--- config.mk ---
export PLATFORM = asap7
export DESIGN_NAME = beat_window_counter
export DESIGN_NICKNAME = d
export VERILOG_FILES = /design/src/rtl/beat_window_counter.sv
export SDC_FILE = /design/constraint.sdc
export NUM_CORES = 1
export LEC_CHECK = 0
export BUFFER_PORTS_ARGS = -buffer_cell BUFx2_ASAP7_75t_R
export CELL_PAD_IN_SITES_DETAIL_PLACEMENT = 0
export CELL_PAD_IN_SITES_GLOBAL_PLACEMENT = 2
export CORE_UTILIZATION = 44
export CORNER = TC
export CTS_CLUSTER_SIZE = 20
export DETAILED_ROUTE_END_ITERATION = 8
export PLACE_DENSITY_LB_ADDON = 0.1
export SYNTH_ARGS = -nofsm -noshare
export SYNTH_HDL_FRONTEND = slang
export SYNTH_SLANG_ARGS = --single-unit
--- constraint.sdc ---
# times in ps, capacitances in fF
create_clock -name clk -period 390 [get_ports clk]
set_clock_uncertainty 5 [all_clocks]
set_input_delay 19.5 -clock clk [delete_from_list [all_inputs] [get_ports clk]]
set_output_delay 19.5 -clock clk [all_outputs]
set_load 2 [all_outputs]
--- src/rtl/beat_window_counter.sv ---
// beat_window_counter: counts debounced heartbeat edges over fixed windows of clk cycles
// and publishes the closed window's count with a one-cycle strobe.
module beat_window_counter #(
  parameter int unsigned WINDOW_CYCLES  = 1_500_000_000,
  parameter int unsigned REFRACT_CYCLES = 25_000_000
) (
  input  logic       clk,
  input  logic       rst,
  input  logic       enable,
  input  logic       pulse_in,
  output logic [5:0] sum,
  output logic       sum_valid,
  output logic       saturated
);
  localparam int TW = $clog2(WINDOW_CYCLES);
  localparam int RW = $clog2(REFRACT_CYCLES + 1);
  localparam logic [TW-1:0] T_LAST = TW'(WINDOW_CYCLES - 1);
  localparam logic [RW-1:0] R_LOAD = RW'(REFRACT_CYCLES - 1);
  typedef enum logic {IDLE, COUNT} state_t;
  state_t state_q, state_d;
  logic s1_q, s2_q, prev_q;
  logic [TW-1:0] timer_q, timer_d;
  logic [6:0] cnt_q, cnt_d, cnt_inc;
  logic [RW-1:0] refr_q, refr_d;
  logic [5:0] sum_q, sum_d;
  logic sat_q, sat_d, vld_q, vld_d;
  logic beat, term;
  assign beat = s2_q && !prev_q && refr_q == '0 && state_q == COUNT;
  assign term = timer_q == T_LAST;
  // closing count includes a beat accepted in the terminal cycle; holds at 64
  assign cnt_inc = (beat && cnt_q != 7'd64) ? cnt_q + 7'd1 : cnt_q;
  always_comb begin
    state_d = state_q;
    timer_d = timer_q;
    cnt_d   = cnt_q;
    refr_d  = refr_q;
    sum_d   = sum_q;
    sat_d   = sat_q;
    vld_d   = 1'b0;
    if (state_q == IDLE || !enable) begin
      state_d = enable ? COUNT : IDLE;
      timer_d = '0;
      cnt_d   = '0;
      refr_d  = '0;
    end else begin
      timer_d = term ? '0 : timer_q + 1'b1;
      cnt_d   = term ? '0 : cnt_inc;
      refr_d  = beat ? R_LOAD : (refr_q != '0 ? refr_q - 1'b1 : refr_q);
      sum_d   = term ? (cnt_inc[6] ? 6'd63 : cnt_inc[5:0]) : sum_q;
      sat_d   = term ? cnt_inc[6] : sat_q;
      vld_d   = term;
    end
  end
  always_ff @(posedge clk or posedge rst) begin
    if (rst) begin
      s1_q    <= 1'b0;
      s2_q    <= 1'b0;
      prev_q  <= 1'b0;
      state_q <= IDLE;
      timer_q <= '0;
      cnt_q   <= '0;
      refr_q  <= '0;
      sum_q   <= '0;
      sat_q   <= 1'b0;
      vld_q   <= 1'b0;
    end else begin
      s1_q    <= pulse_in;
      s2_q    <= s1_q;
      prev_q  <= s2_q;
      state_q <= state_d;
      timer_q <= timer_d;
      cnt_q   <= cnt_d;
      refr_q  <= refr_d;
      sum_q   <= sum_d;
      sat_q   <= sat_d;
      vld_q   <= vld_d;
    end
  end
  assign sum       = sum_q;
  assign sum_valid = vld_q;
  assign saturated = sat_q;
endmodule

; ---- Word level (Yosys, flattened, before mapping)
; Cells that the tools add are included.
[op_classes]
n_bitwise = 2
muxes = 11
n_addsub = 3
n_reduce_logical = 11
n_eq_ne = 2
[ops]
columns = cell, n
row1 = 2-to-1 mux 25 bit, 3
row2 = 2-to-1 mux 31 bit, 2
row3 = "adder 31 x 1 -> 31 bit, second input constant", 1
row4 = "equality test 31 bit, second input constant", 1
row5 = zero test 25 bit, 1
row6 = nonzero test 25 bit, 1
row7 = "subtractor 25 x 1 -> 25 bit, second input constant", 1
row8 = 2-to-1 mux 7 bit, 3
row9 = "adder 7 x 1 -> 7 bit, second input constant", 1
row10 = "!= test 7 bit, second input constant", 1
row11 = 2-to-1 mux 6 bit, 1
row12 = logical AND 1 bit, 4
row13 = nonzero test 3 bit, 1
row14 = zero test 1 bit, 2
row15 = 2-to-1 mux 1 bit, 2
row16 = inverter 1 bit, 2
row17 = AND reduction 2 bit, 1
row18 = logical OR 1 bit, 1
[totals]
wordCells = 39
inputBits = 4
out_inout_bits = 8
reg_bits = 75

; ---- Depth between registers and ports, before layout
; Gate-level depths: netlist (run 1).
[depth]
ltp_word = 8
depth_mapped = 8
ltp_nobuf = 6

; ---- Worst setup path before layout (run 1)
; Ideal clock, no wire load.
[synth_path]
path_type = reg-to-reg
from = register timer_q[0]
to = register timer_q[20]
setup_ps = 19.9
period_less_slack_ps = 347.7
path_buffers = 2
t_arrival_ps = 322.8
stages_incl_launch_ff = 8
setup_slack_ps = 42.3
required_ps = 365.1
path_cell_list = DFFASRHQNx1 OR5x1 BUFx3 OR4x1 OR5x1 BUFx6f OAI21x1 OA211x2
[synth_via]
elab_chain_cells = 3
word_cells_on_any_way = 4
classes_between = 1 x add/sub / 1 x eq/ne / 2 x mux
[synth_lines]
columns = element, line_no
row1 = "start, declared", 22  ; logic [TW-1:0] timer_q, timer_d;
row2 = "start signal, assigned", 71  ; timer_q <= timer_d;
row3 = adder 31 x 1 -> 31 bit / equality test 31 bit (equally long branches), "46, 29"
row4 = 2-to-1 mux 31 bit (*), 46  ; timer_d = term ? '0 : timer_q + 1'b1;
row5 = 2-to-1 mux 31 bit (*), 40  ; if (state_q == IDLE || !enable) begin
row6 = net timer_d[20], 22
; The timed path passes the listed nets; every way through them passes the cells marked *.
; A chain may end at the register's enable or synchronous reset.

; ---- Worst setup path in the final report (run 1)
[layout_path]
from = register timer_q[0]
to = register timer_q[19]
; Same word-level chain as after synthesis.

==> results.ini, run 1 <==
[run_status]
status=completed

[worst_setup_path]
endpoint_kind=flop
cp_data_required_time_ps=433
start_kind=flop
cp_max_fo=13
ff2ff_setup_slack_ps=24
worstSetupPathType=flop to flop
crit_arrival_ps=409

[routing]
via_per_inst=7.168
dr.first_iter.drc_count=105
via_count=4186
drc=0
drtAntennaViolNets=0
wl_per_cell_um=2.005
wirelength_mm=1.171
first_pass_iters=2

[grt]
grt_pass1_vias=3736
track_usage_pct=7.745
grt_max_degree=41
grt_pass1_wl_mm=1.888
gr-total-overflow=0

[die]
ios=12
fp.dieH_um=13.79
rows=43
die_x_um=13.79
coreArea_um2=136.0
initial_utilization_pct=44.97
die-area_um2=190.2

[sta]
timing.fmax_mhz=2730
rsz0062_at_grt=false
maxSlewHeadroom_pct=42.04
finalSetupViolations=0
fin_crit_ps=366.3
finalCritPeriodShare_pct=93.93
slew_violations=0
fin_setup_tns_ps=0
worst_slew_pin_slew_ps=185.5
hold_violations=0

[synthesis]
yosys_warnings=1
synth-seq-cells=75
yosysUniqueCellTypes=30
syn_inst=399
seq_area_frac_synth_pct=46.47
synth_flop_cell=DFFASRHQNx1
synth_area_um2=61.18
async_flop_share_pct=100.0
syn_avg_cell_area_um2=0.1533

[clocking]
cts_tree=built
cts_setup_buffers=0
cts_root_buffer=BUFx4
cts_sinks=75
clkTransAtPathRegs_ps=25
cts_buffers=9
cts_buffer_depth=2
htreeDepth=3
insertion_delay_ps=65

[cells_and_area]
diodes=0
drive_gt1_share_pct=26.51
fin_util_pct=51.04
areaGrowthSynthToFinish_pct=13.51
nets=497

[power_and_ir_drop]
power.leakage_uw=0.04692
power.density_mw_per_mm2=13570
peakVddDrop_mv=5.427
power_uw=942.1

[min_path]
min_path_type=primary input to async pin

[place]
globalplace.congestion=0.5319
portBuffers=11
post-dp-hpwl_um=819.7

[run]
max_cap_violations=0

## registers in the layout (all words and copies together) (netlist names)
signal,flops
s1_q,1
prev_q,1
sum_valid,1
cnt_q,7
state_q,1
refr_q,25
saturated,1
sum,6
timer_q,31
s2_q,1
## stage by stage
stage / hold WS (ps) / setup WS, ps / cell area [µm²] / std cells
final: 4.689 / 23.66 / 69.44 / 584
after global routing: 6.346 / 13.67 / 69.44 / 584
after CTS: 5.136 / 21.98 / 69.44 / 584
after detailed placement: 20.46 / 25.95 / 67.14 / 560
after global placement: 20.12 / 30.88 / 67.14 / 560
after floorplan: 4.124 / 42.28 / 64.41 / 473
## final timing paths
kind	startpoint	to	cells past startpoint
worst max-delay path	timer_q[0]	timer_q[19]	5
worst min-delay path	rst	refr_q[3]	3
worst max register to register	timer_q[0]	timer_q[19]	5
worst min register to register	s1_q	s2_q	1
max in group asynchronous	rst	timer_q[3]	4
min in group clk	enable	state_q	4
## final cells by class
class	count	area, µm²
multi-input combinational	279	30.20
clock buffer	11	1.298
sequential	75	28.43
inverter	27	1.196
tie	75	3.281
tap	86	2.508
timing repair buffer	26	2.114
clock inverter	5	0.4228
fill	717	66.60
## layer usage
metal | vias up | track usage (%) | routed length, µm
M1 | 1561 | - | -
M2 | 2407 | 19.78 | 520
M3 | 199 | 14.30 | 550
M4 | 19 | 1.719 | 79
M5 | 0 | 2.335 | 20
M6 | 0 | 0 | 0
M7 | - | 0 | 0
## worst max-delay path, cell delays in order (launching register included)
cell         delay (ps)
DFFASRHQNx1          78
OR5x1                57
OR4x1                43
OR5x1                93
XOR2x2               52
AND2x2               19
## what timing repair did
action | CTS | global route
gates resized for setup | 0 | 0
endpoints found under the hold margin | 43 | 0
hold buffers | 8 | 0
## cell usage in the layout, fill, tap and decap left out, types with 3 or more instances in the layout
master       instances
AND4x1              15
AND5x1              14
AOI21x1             16
OR5x1                5
BUFx3                5
NAND2x1             24
AND3x1              42
AO31x2               8
AO21x1               8
XNOR2x2              8
XOR2x2               6
OA21x2              13
DFFASRHQNx1         75
OR2x2               10
NAND3x1              3
AND2x2              29
BUFx4                9
TIEHIx1             75
BUFx2               19
NOR2x1               5
INVx1               26
OR3x1               24
OA31x2               6
OR4x1               14
OAI21x1             15
OA211x2              9
## power breakdown
group | total [µW] | switching [µW] | leakage, µW | internal [µW]
clock | 151 | 84.5 | 0.00211 | 66.8
sequential | 231 | 41.9 | 0.0108 | 189
combinational | 560 | 309 | 0.0340 | 251
total | 942 | 435 | 0.0469 | 507
## logic make-up (layout without fill, tap and decap cells)
| group | Yosys count | count (layout) | share of synthesized area [%] |
|---|---|---|---|
| compound gates | 79 | 79 | 17.02 |
| xor+xnor | 14 | 14 | 3.670 |
| buf+inv | 44 | 69 | 4.099 |
| flops | 75 | 75 | 46.47 |
| other cells | 1 | 75 | 0.07150 |
| simple gates | 186 | 186 | 28.67 |
## Yosys cell counts (8+ instances only)
| library cell | n | area share (%) |
|---|---|---|
| DFFASRHQNx1 | 75 | 46 |
| AND3x1 | 42 | 6.0 |
| AND2x2 | 29 | 4.1 |
| INVx1 | 27 | 1.9 |
| NAND2x1 | 24 | 3.4 |
| OR3x1 | 24 | 3.4 |
| AOI21x1 | 16 | 3.1 |
| AND4x1 | 15 | 2.5 |
| BUFx2 | 15 | 1.8 |
| OAI21x1 | 15 | 2.9 |
| AND5x1 | 14 | 2.7 |
| OR4x1 | 14 | 2.3 |
| OA21x2 | 13 | 2.2 |
| OR2x2 | 10 | 1.4 |
| OA211x2 | 9 | 1.7 |
| AO21x1 | 8 | 1.1 |
| AO31x2 | 8 | 3.1 |
| XNOR2x2 | 8 | 2.1 |
Power figures use the tool's default switching activity.
==> run 2, diff against run 1 <==
CORE_UTILIZATION = 40   (was 44)
==> run 2 against run 1 <==
Compared with the run above: via count is 1.3% lower; cell count rose by 1.0%; die area rose by 8.5%; wire length is 0.60% higher; sequential power is essentially flat; count of clock-buffer cells in the layout is 3 higher; hold slack better by 6.2 ps.
==> results.ini, run 2 (same netlist as run 1, synthesis figures left out) <==
[run_status]
status=completed

[worst_setup_path]
cp_data_required_time_ps=433  ; about the same
cp_max_fo=13  ; unchanged
crit_end=timer_q[19]
start_kind=flop
crit_path_max_incr_delay_ps=93  ; about the same
r2r_cells=5  ; unchanged
critPathLaunch=timer_q[0]
cp_common_cell=OR5x1
r2r-end=timer_q[19]
ff2ff_setup_slack_ps=24  ; about the same
endpoint_kind=flop
path_cells=OR5x1 > OR4x1 > OR5x1 > XOR2x2 > AND2x2
worstSetupPathType=flop to flop
crit_arrival_ps=409  ; about the same
r2r_start=timer_q[0]
cpMaxStageDelayCell=OR5x1

[clocking]
post_cts_resized=0  ; unchanged
cts_sinks=75  ; unchanged
htreeDepth=3  ; unchanged
clkTransAtPathRegs_ps=23  ; -2 ps
cts_buffer_depth=2  ; unchanged
cts_hold_buffers=8  ; unchanged
cts_tree=built
insertion_delay_ps=65  ; about the same
cts_buffers=9  ; unchanged
cts_setup_buffers=0  ; unchanged
cts_root_buffer=BUFx4

[routing]
drtAntennaViolNets=0  ; unchanged
first_pass_iters=3  ; +1
wl_per_cell_um=1.997  ; -0.43%
dr.first_iter.drc_count=74  ; -30%
via_count=4133  ; -1.3%
wirelength_mm=1.178  ; +0.60%
via_per_inst=7.005  ; -2.3%
drc=0  ; unchanged

[power_and_ir_drop]
peakVddDrop_mv=6.032  ; +11%
power.leakage_uw=0.04771  ; +1.7%
power.density_mw_per_mm2=13780  ; +1.5%

[cells_and_area]
final_cell_mix=DFFASRHQNx1 (75), TIEHIx1 (75), AND3x1 (42), AND2x2 (29), INVx1 (26)
areaGrowthSynthToFinish_pct=14.47
multi_input_area_um2=30.20  ; unchanged
diodes=0  ; unchanged
drive_gt1_share_pct=26.80  ; +0.29 points
largest_reg_flops=31  ; unchanged
instances_no_fill=590  ; +1.0%
largest_register=timer_q
largestRegisters=timer_q: 31 flops, refr_q: 25 flops, cnt_q: 7 flops
nets=499  ; +0.40%
nFillCells=782  ; +9.1%
seq_area_um2=28.43  ; unchanged

[sta]
hold_violations=0  ; unchanged
finalSetupViolations=0  ; unchanged
fin_crit_ps=366.0  ; -0.3564 ps
maxSlewHeadroom_pct=57.19  ; +15 points
timing.fmax_mhz=2732  ; about the same
rsz0062_at_grt=false
finalCritPeriodShare_pct=93.84  ; about the same
fin_setup_tns_ps=0  ; unchanged
slew_violations=0  ; unchanged
worst_slew_pin_slew_ps=137.0  ; -48.46 ps

[min_path]
min_path_type=primary input to flop

[grt]
grt_pass1_wl_mm=1.910  ; +1.2%
gr-total-overflow=0  ; unchanged
grt_pass1_vias=3688  ; -1.3%
grt_max_degree=76  ; +85%
track_usage_pct=7.208  ; -0.54 points

[die]
coreArea_um2=149.6  ; +10%
rows=45  ; +4.7%
initial_utilization_pct=40.90  ; -4.1 points
ios=12  ; unchanged
die-area_um2=206.4  ; +8.5%
fp.dieH_um=14.37  ; +4.2%
die_x_um=14.37  ; +4.2%

[place]
dp.cells=565  ; +0.89%
post-dp-hpwl_um=803.7  ; -2.0%
portBuffers=11  ; unchanged
globalplace.congestion=0.5426  ; +2.0%

[run]
max_cap_violations=0  ; unchanged

## run 2: how the worst min path moves through the flow
stage | depth (start not counted) | end | from | slack [ps]
after floorplan | 0 | s1_q | pulse_in | 4
after global placement | 1 | s1_q | pulse_in | 20
after detailed placement | 1 | s1_q | pulse_in | 20
after CTS | 4 | refr_q[3] | rst | 1
after global routing | 4 | state_q | enable | 8
final | 4 | state_q | enable | 11
## run 2: final cells by class
cell class	instances	area share (%)
well taps	90	3.748
clock inverters	2	0.2082
tie cells	75	4.685
flip-flops and latches	75	40.60
multi-input cells	279	43.12
clock buffers	14	2.686
repair buffers	28	3.248
inverters	27	1.707
## run 2: through the flow
stage | worst slack (ps) | power, µW | utilization (%) | area, µm² | hold WS (ps)
3_3_place_gp | 30.58 | 792.2 | 45.02 | 67.35 | 20.35
3_5_place_dp | 29.66 | 791.1 | 45.02 | 67.35 | 20.03
4_1_cts | 23.67 | 967.8 | 46.76 | 69.95 | 1.126
5_1_grt | 15.27 | 1005 | 46.81 | 70.03 | 7.822
2_1_floorplan | 42.28 | 724.3 | - | 64.41 | 4.124
6_report | 24.02 | 964.8 | 46.81 | 70.03 | 10.87
## run 2: power by group
part | internal, µW | switching (µW)
Sequential | 189 | 42.1
Clock | 92.5 | 79.8
Combinational | 251 | 310
Total | 533 | 432
## run 2: critical path: cells and delay by family, from the launching register on
kind,cells,cell delay (ps)
XOR/XNOR,1,52
flip-flops,1,78
AND/OR/NAND/NOR,4,212
## run 2: routing by layer
layer / routed length (µm) / track usage, % / part of all wire [%] / up-vias
M1: - / - / - / 1565
M2: 557 / 18.70 / 47 / 2418
M3: 544 / 12.87 / 46 / 141
M4: 64 / 2.379 / 5.4 / 9
M5: 11 / 1.488 / 0.93 / 0
M6: 0 / 0 / 0 / 0
M7: 0 / 0 / 0 / -
==> run 3, diff against run 2 <==
GPL_TIMING_DRIVEN = 0   (was default)
==> run 3 against run 2 <==
Compared with the run above: sequential cell count is the same; non-clock buffer count grew 10; worst setup slack lost 9.9 ps; sequential share of layout area shrank 0.48 points; clock power shrank 8%; cell count grew 1.7%; die area is the same.
==> results.ini, run 3 (same netlist as run 1, synthesis figures left out) <==
[sta]
timing.fmax_mhz=2660  ; -2.6%
worst_slew_pin_slew_ps=121.0  ; -16.02 ps
rsz0062_at_grt=false
fin_setup_tns_ps=0  ; unchanged
finalCritPeriodShare_pct=96.38  ; +2.5 points
hold_violations=0  ; unchanged
maxSlewHeadroom_pct=62.19  ; +5.0 points
layout_setup_ws_ps=14.11  ; -9.911 ps
finalSetupViolations=0  ; unchanged
slew_violations=0  ; unchanged
fin_crit_ps=375.9  ; +9.911 ps

[die]
die_x_um=14.37  ; unchanged
ios=12  ; unchanged
rows=45  ; unchanged
die-area_um2=206.4  ; unchanged
fp.dieH_um=14.37  ; unchanged
coreArea_um2=149.6  ; unchanged
initial_utilization_pct=40.90  ; unchanged

[place]
dp.cells=576  ; +1.9%
globalplace.congestion=0.5589  ; +3.0%
portBuffers=11  ; unchanged
pre_cts_ws_ps=17.78  ; -11.88 ps
post-dp-hpwl_um=896.7  ; +12%

[routing]
wl_per_cell_um=2.097  ; +5.0%
m2_length_um=559  ; +0.36%
drtAntennaViolNets=0  ; unchanged
via_per_inst=7.047  ; +0.59%
dr.first_iter.drc_count=128  ; +73%
via_count=4228  ; +2.3%
drc=0  ; unchanged
first_pass_iters=2  ; -1
wl_m4_um=73  ; +14%
wirelength_mm=1.258  ; +6.8%
wl_m3_um=606  ; +11%

[clocking]
cts_root_buffer=BUFx4
cts_hold_buffers=8  ; unchanged
cts_sinks=75  ; unchanged
clkTransAtPathRegs_ps=25  ; about the same
post_cts_resized=0  ; unchanged
cts_tree=built
cts_setup_buffers=0  ; unchanged
cts_buffers=9  ; unchanged
cts_buffer_depth=2  ; unchanged
insertion_delay_ps=65  ; about the same
htreeDepth=3  ; unchanged

[cells_and_area]
final_cell_mix=DFFASRHQNx1 (75), TIEHIx1 (75), AND3x1 (42), BUFx2 (35), AND2x2 (29)
areaGrowthSynthToFinish_pct=15.85
drive_gt1_share_pct=28.24  ; +1.4 points
largestRegisters=timer_q: 31 flops, refr_q: 25 flops, cnt_q: 7 flops
instances_no_fill=600  ; +1.7%
largest_reg_flops=31  ; unchanged
fin_util_pct=47.38  ; +0.57 points
diodes=0  ; unchanged
nets=509  ; +2.0%
largest_register=timer_q

[grt]
grt_max_degree=29  ; -62%
grt_pass1_wl_mm=2.006  ; +5.0%
grt_pass1_vias=3862  ; +4.7%
gr-total-overflow=0  ; unchanged
track_usage_pct=7.663  ; +0.46 points

[power_and_ir_drop]
switching_share_pct=45.78  ; +0.99 points
switchingPower_uw=438.2  ; +1.4%
peakVddDrop_mv=6.191  ; +2.6%
p_int_uw=518.9  ; -2.6%
power.leakage_uw=0.04885  ; +2.4%
power.density_mw_per_mm2=13500  ; -2.0%
p_seq_share_pct=24.1  ; +0.2 points
clkPwrFrac_pct=16.6  ; -1.3 points
combinationalPowerShare_pct=59.2  ; +1.0 points
power_uw=957.1  ; -0.79%

[run]
max_cap_violations=0  ; unchanged

[worst_setup_path]
cpMaxStageDelayCell=DFFASRHQNx1
cp_common_cell=OR5x1
worstSetupPathType=flop to flop
cp_data_required_time_ps=433  ; about the same
crit_path_max_incr_delay_ps=80  ; -13 ps
critPathTopFamily=simple AND/OR/NAND/NOR gates
endpoint_kind=flop
start_kind=flop
cp_max_fo=10  ; -3
crit_buf_inv=2  ; +2
path_cells=OR5x1 > BUFx3 > OR4x1 > OR5x1 > BUFx6f > OAI21x1 > OA211x2
crit_arrival_ps=419  ; +11 ps

[run_status]
status=completed

[min_path]
min_path_type=primary input to async pin

[run 3: cell types whose count changed in the layout (fill, tap and decap cells not counted)]
cell     change
BUFx2       +15
BUFx3        -5
BUFx16f      +2
BUFx10       -1
BUFx6f       -1
BUFx8        -1
INVx3        +1
[run 3: path summary, 6_finish.rpt]
path                       startpoint     endpoint  slack, ps  cells after the start
max                        timer_q[0]  timer_q[20]         14                      7
min                               rst   timer_q[3]          6                      4
min reg2reg                      s1_q         s2_q         44                      1
max in group asynchronous         rst   refr_q[17]        290                      5
min in group clk               enable   timer_q[0]         10                      4
max reg2reg                timer_q[0]  timer_q[20]         14                      7
[run 3: power by group through the flow]
stage | combinational, µW | clock (µW) | sequential, µW
6_report | 567 | 159 | 231
5_1_grt | 592 | 169 | 235
4_1_cts | 566 | 162 | 231
3_5_place_dp | 562 | 0 | 236
3_3_place_gp | 559 | 0 | 236
2_1_floorplan | 496 | 0 | 228
[run 3: tightest hold or removal path: stages]
cell   delay (ps)
BUFx2          15
BUFx2          17
BUFx2          18
INVx2          44
[run 3: cell type report]
type / count / area [µm²]
Timing Repair Buffer: 21 / 2.027
Clock inverter: 3 / 0.2187
Tap cell: 90 / 2.624
Multi-Input combinational cell: 279 / 30.20
Sequential cell: 75 / 28.43
Tie cell: 75 / 3.281
Fill cell: 798 / 78.72
Inverter: 27 / 1.196
Clock buffer: 13 / 1.575
Buffer: 17 / 1.327
[run 3: stage by stage]
step	cell area, µm²	hold WS, ps
after floorplan	64.41	4.124
after global placement	67.84	20.44
after detailed placement	68.50	20.07
after CTS	70.87	5.072
after global routing	70.87	5.382
final	70.87	5.567
[run 3: metal layers]
metal	part of all wire [%]	vias to the layer above	global-route usage, %
M1	-	1585	-
M2	44	2454	19.74
M3	48	172	14.20
M4	5.8	17	1.408
M5	1.4	0	2.202
M6	0	0	0
M7	0	-	0
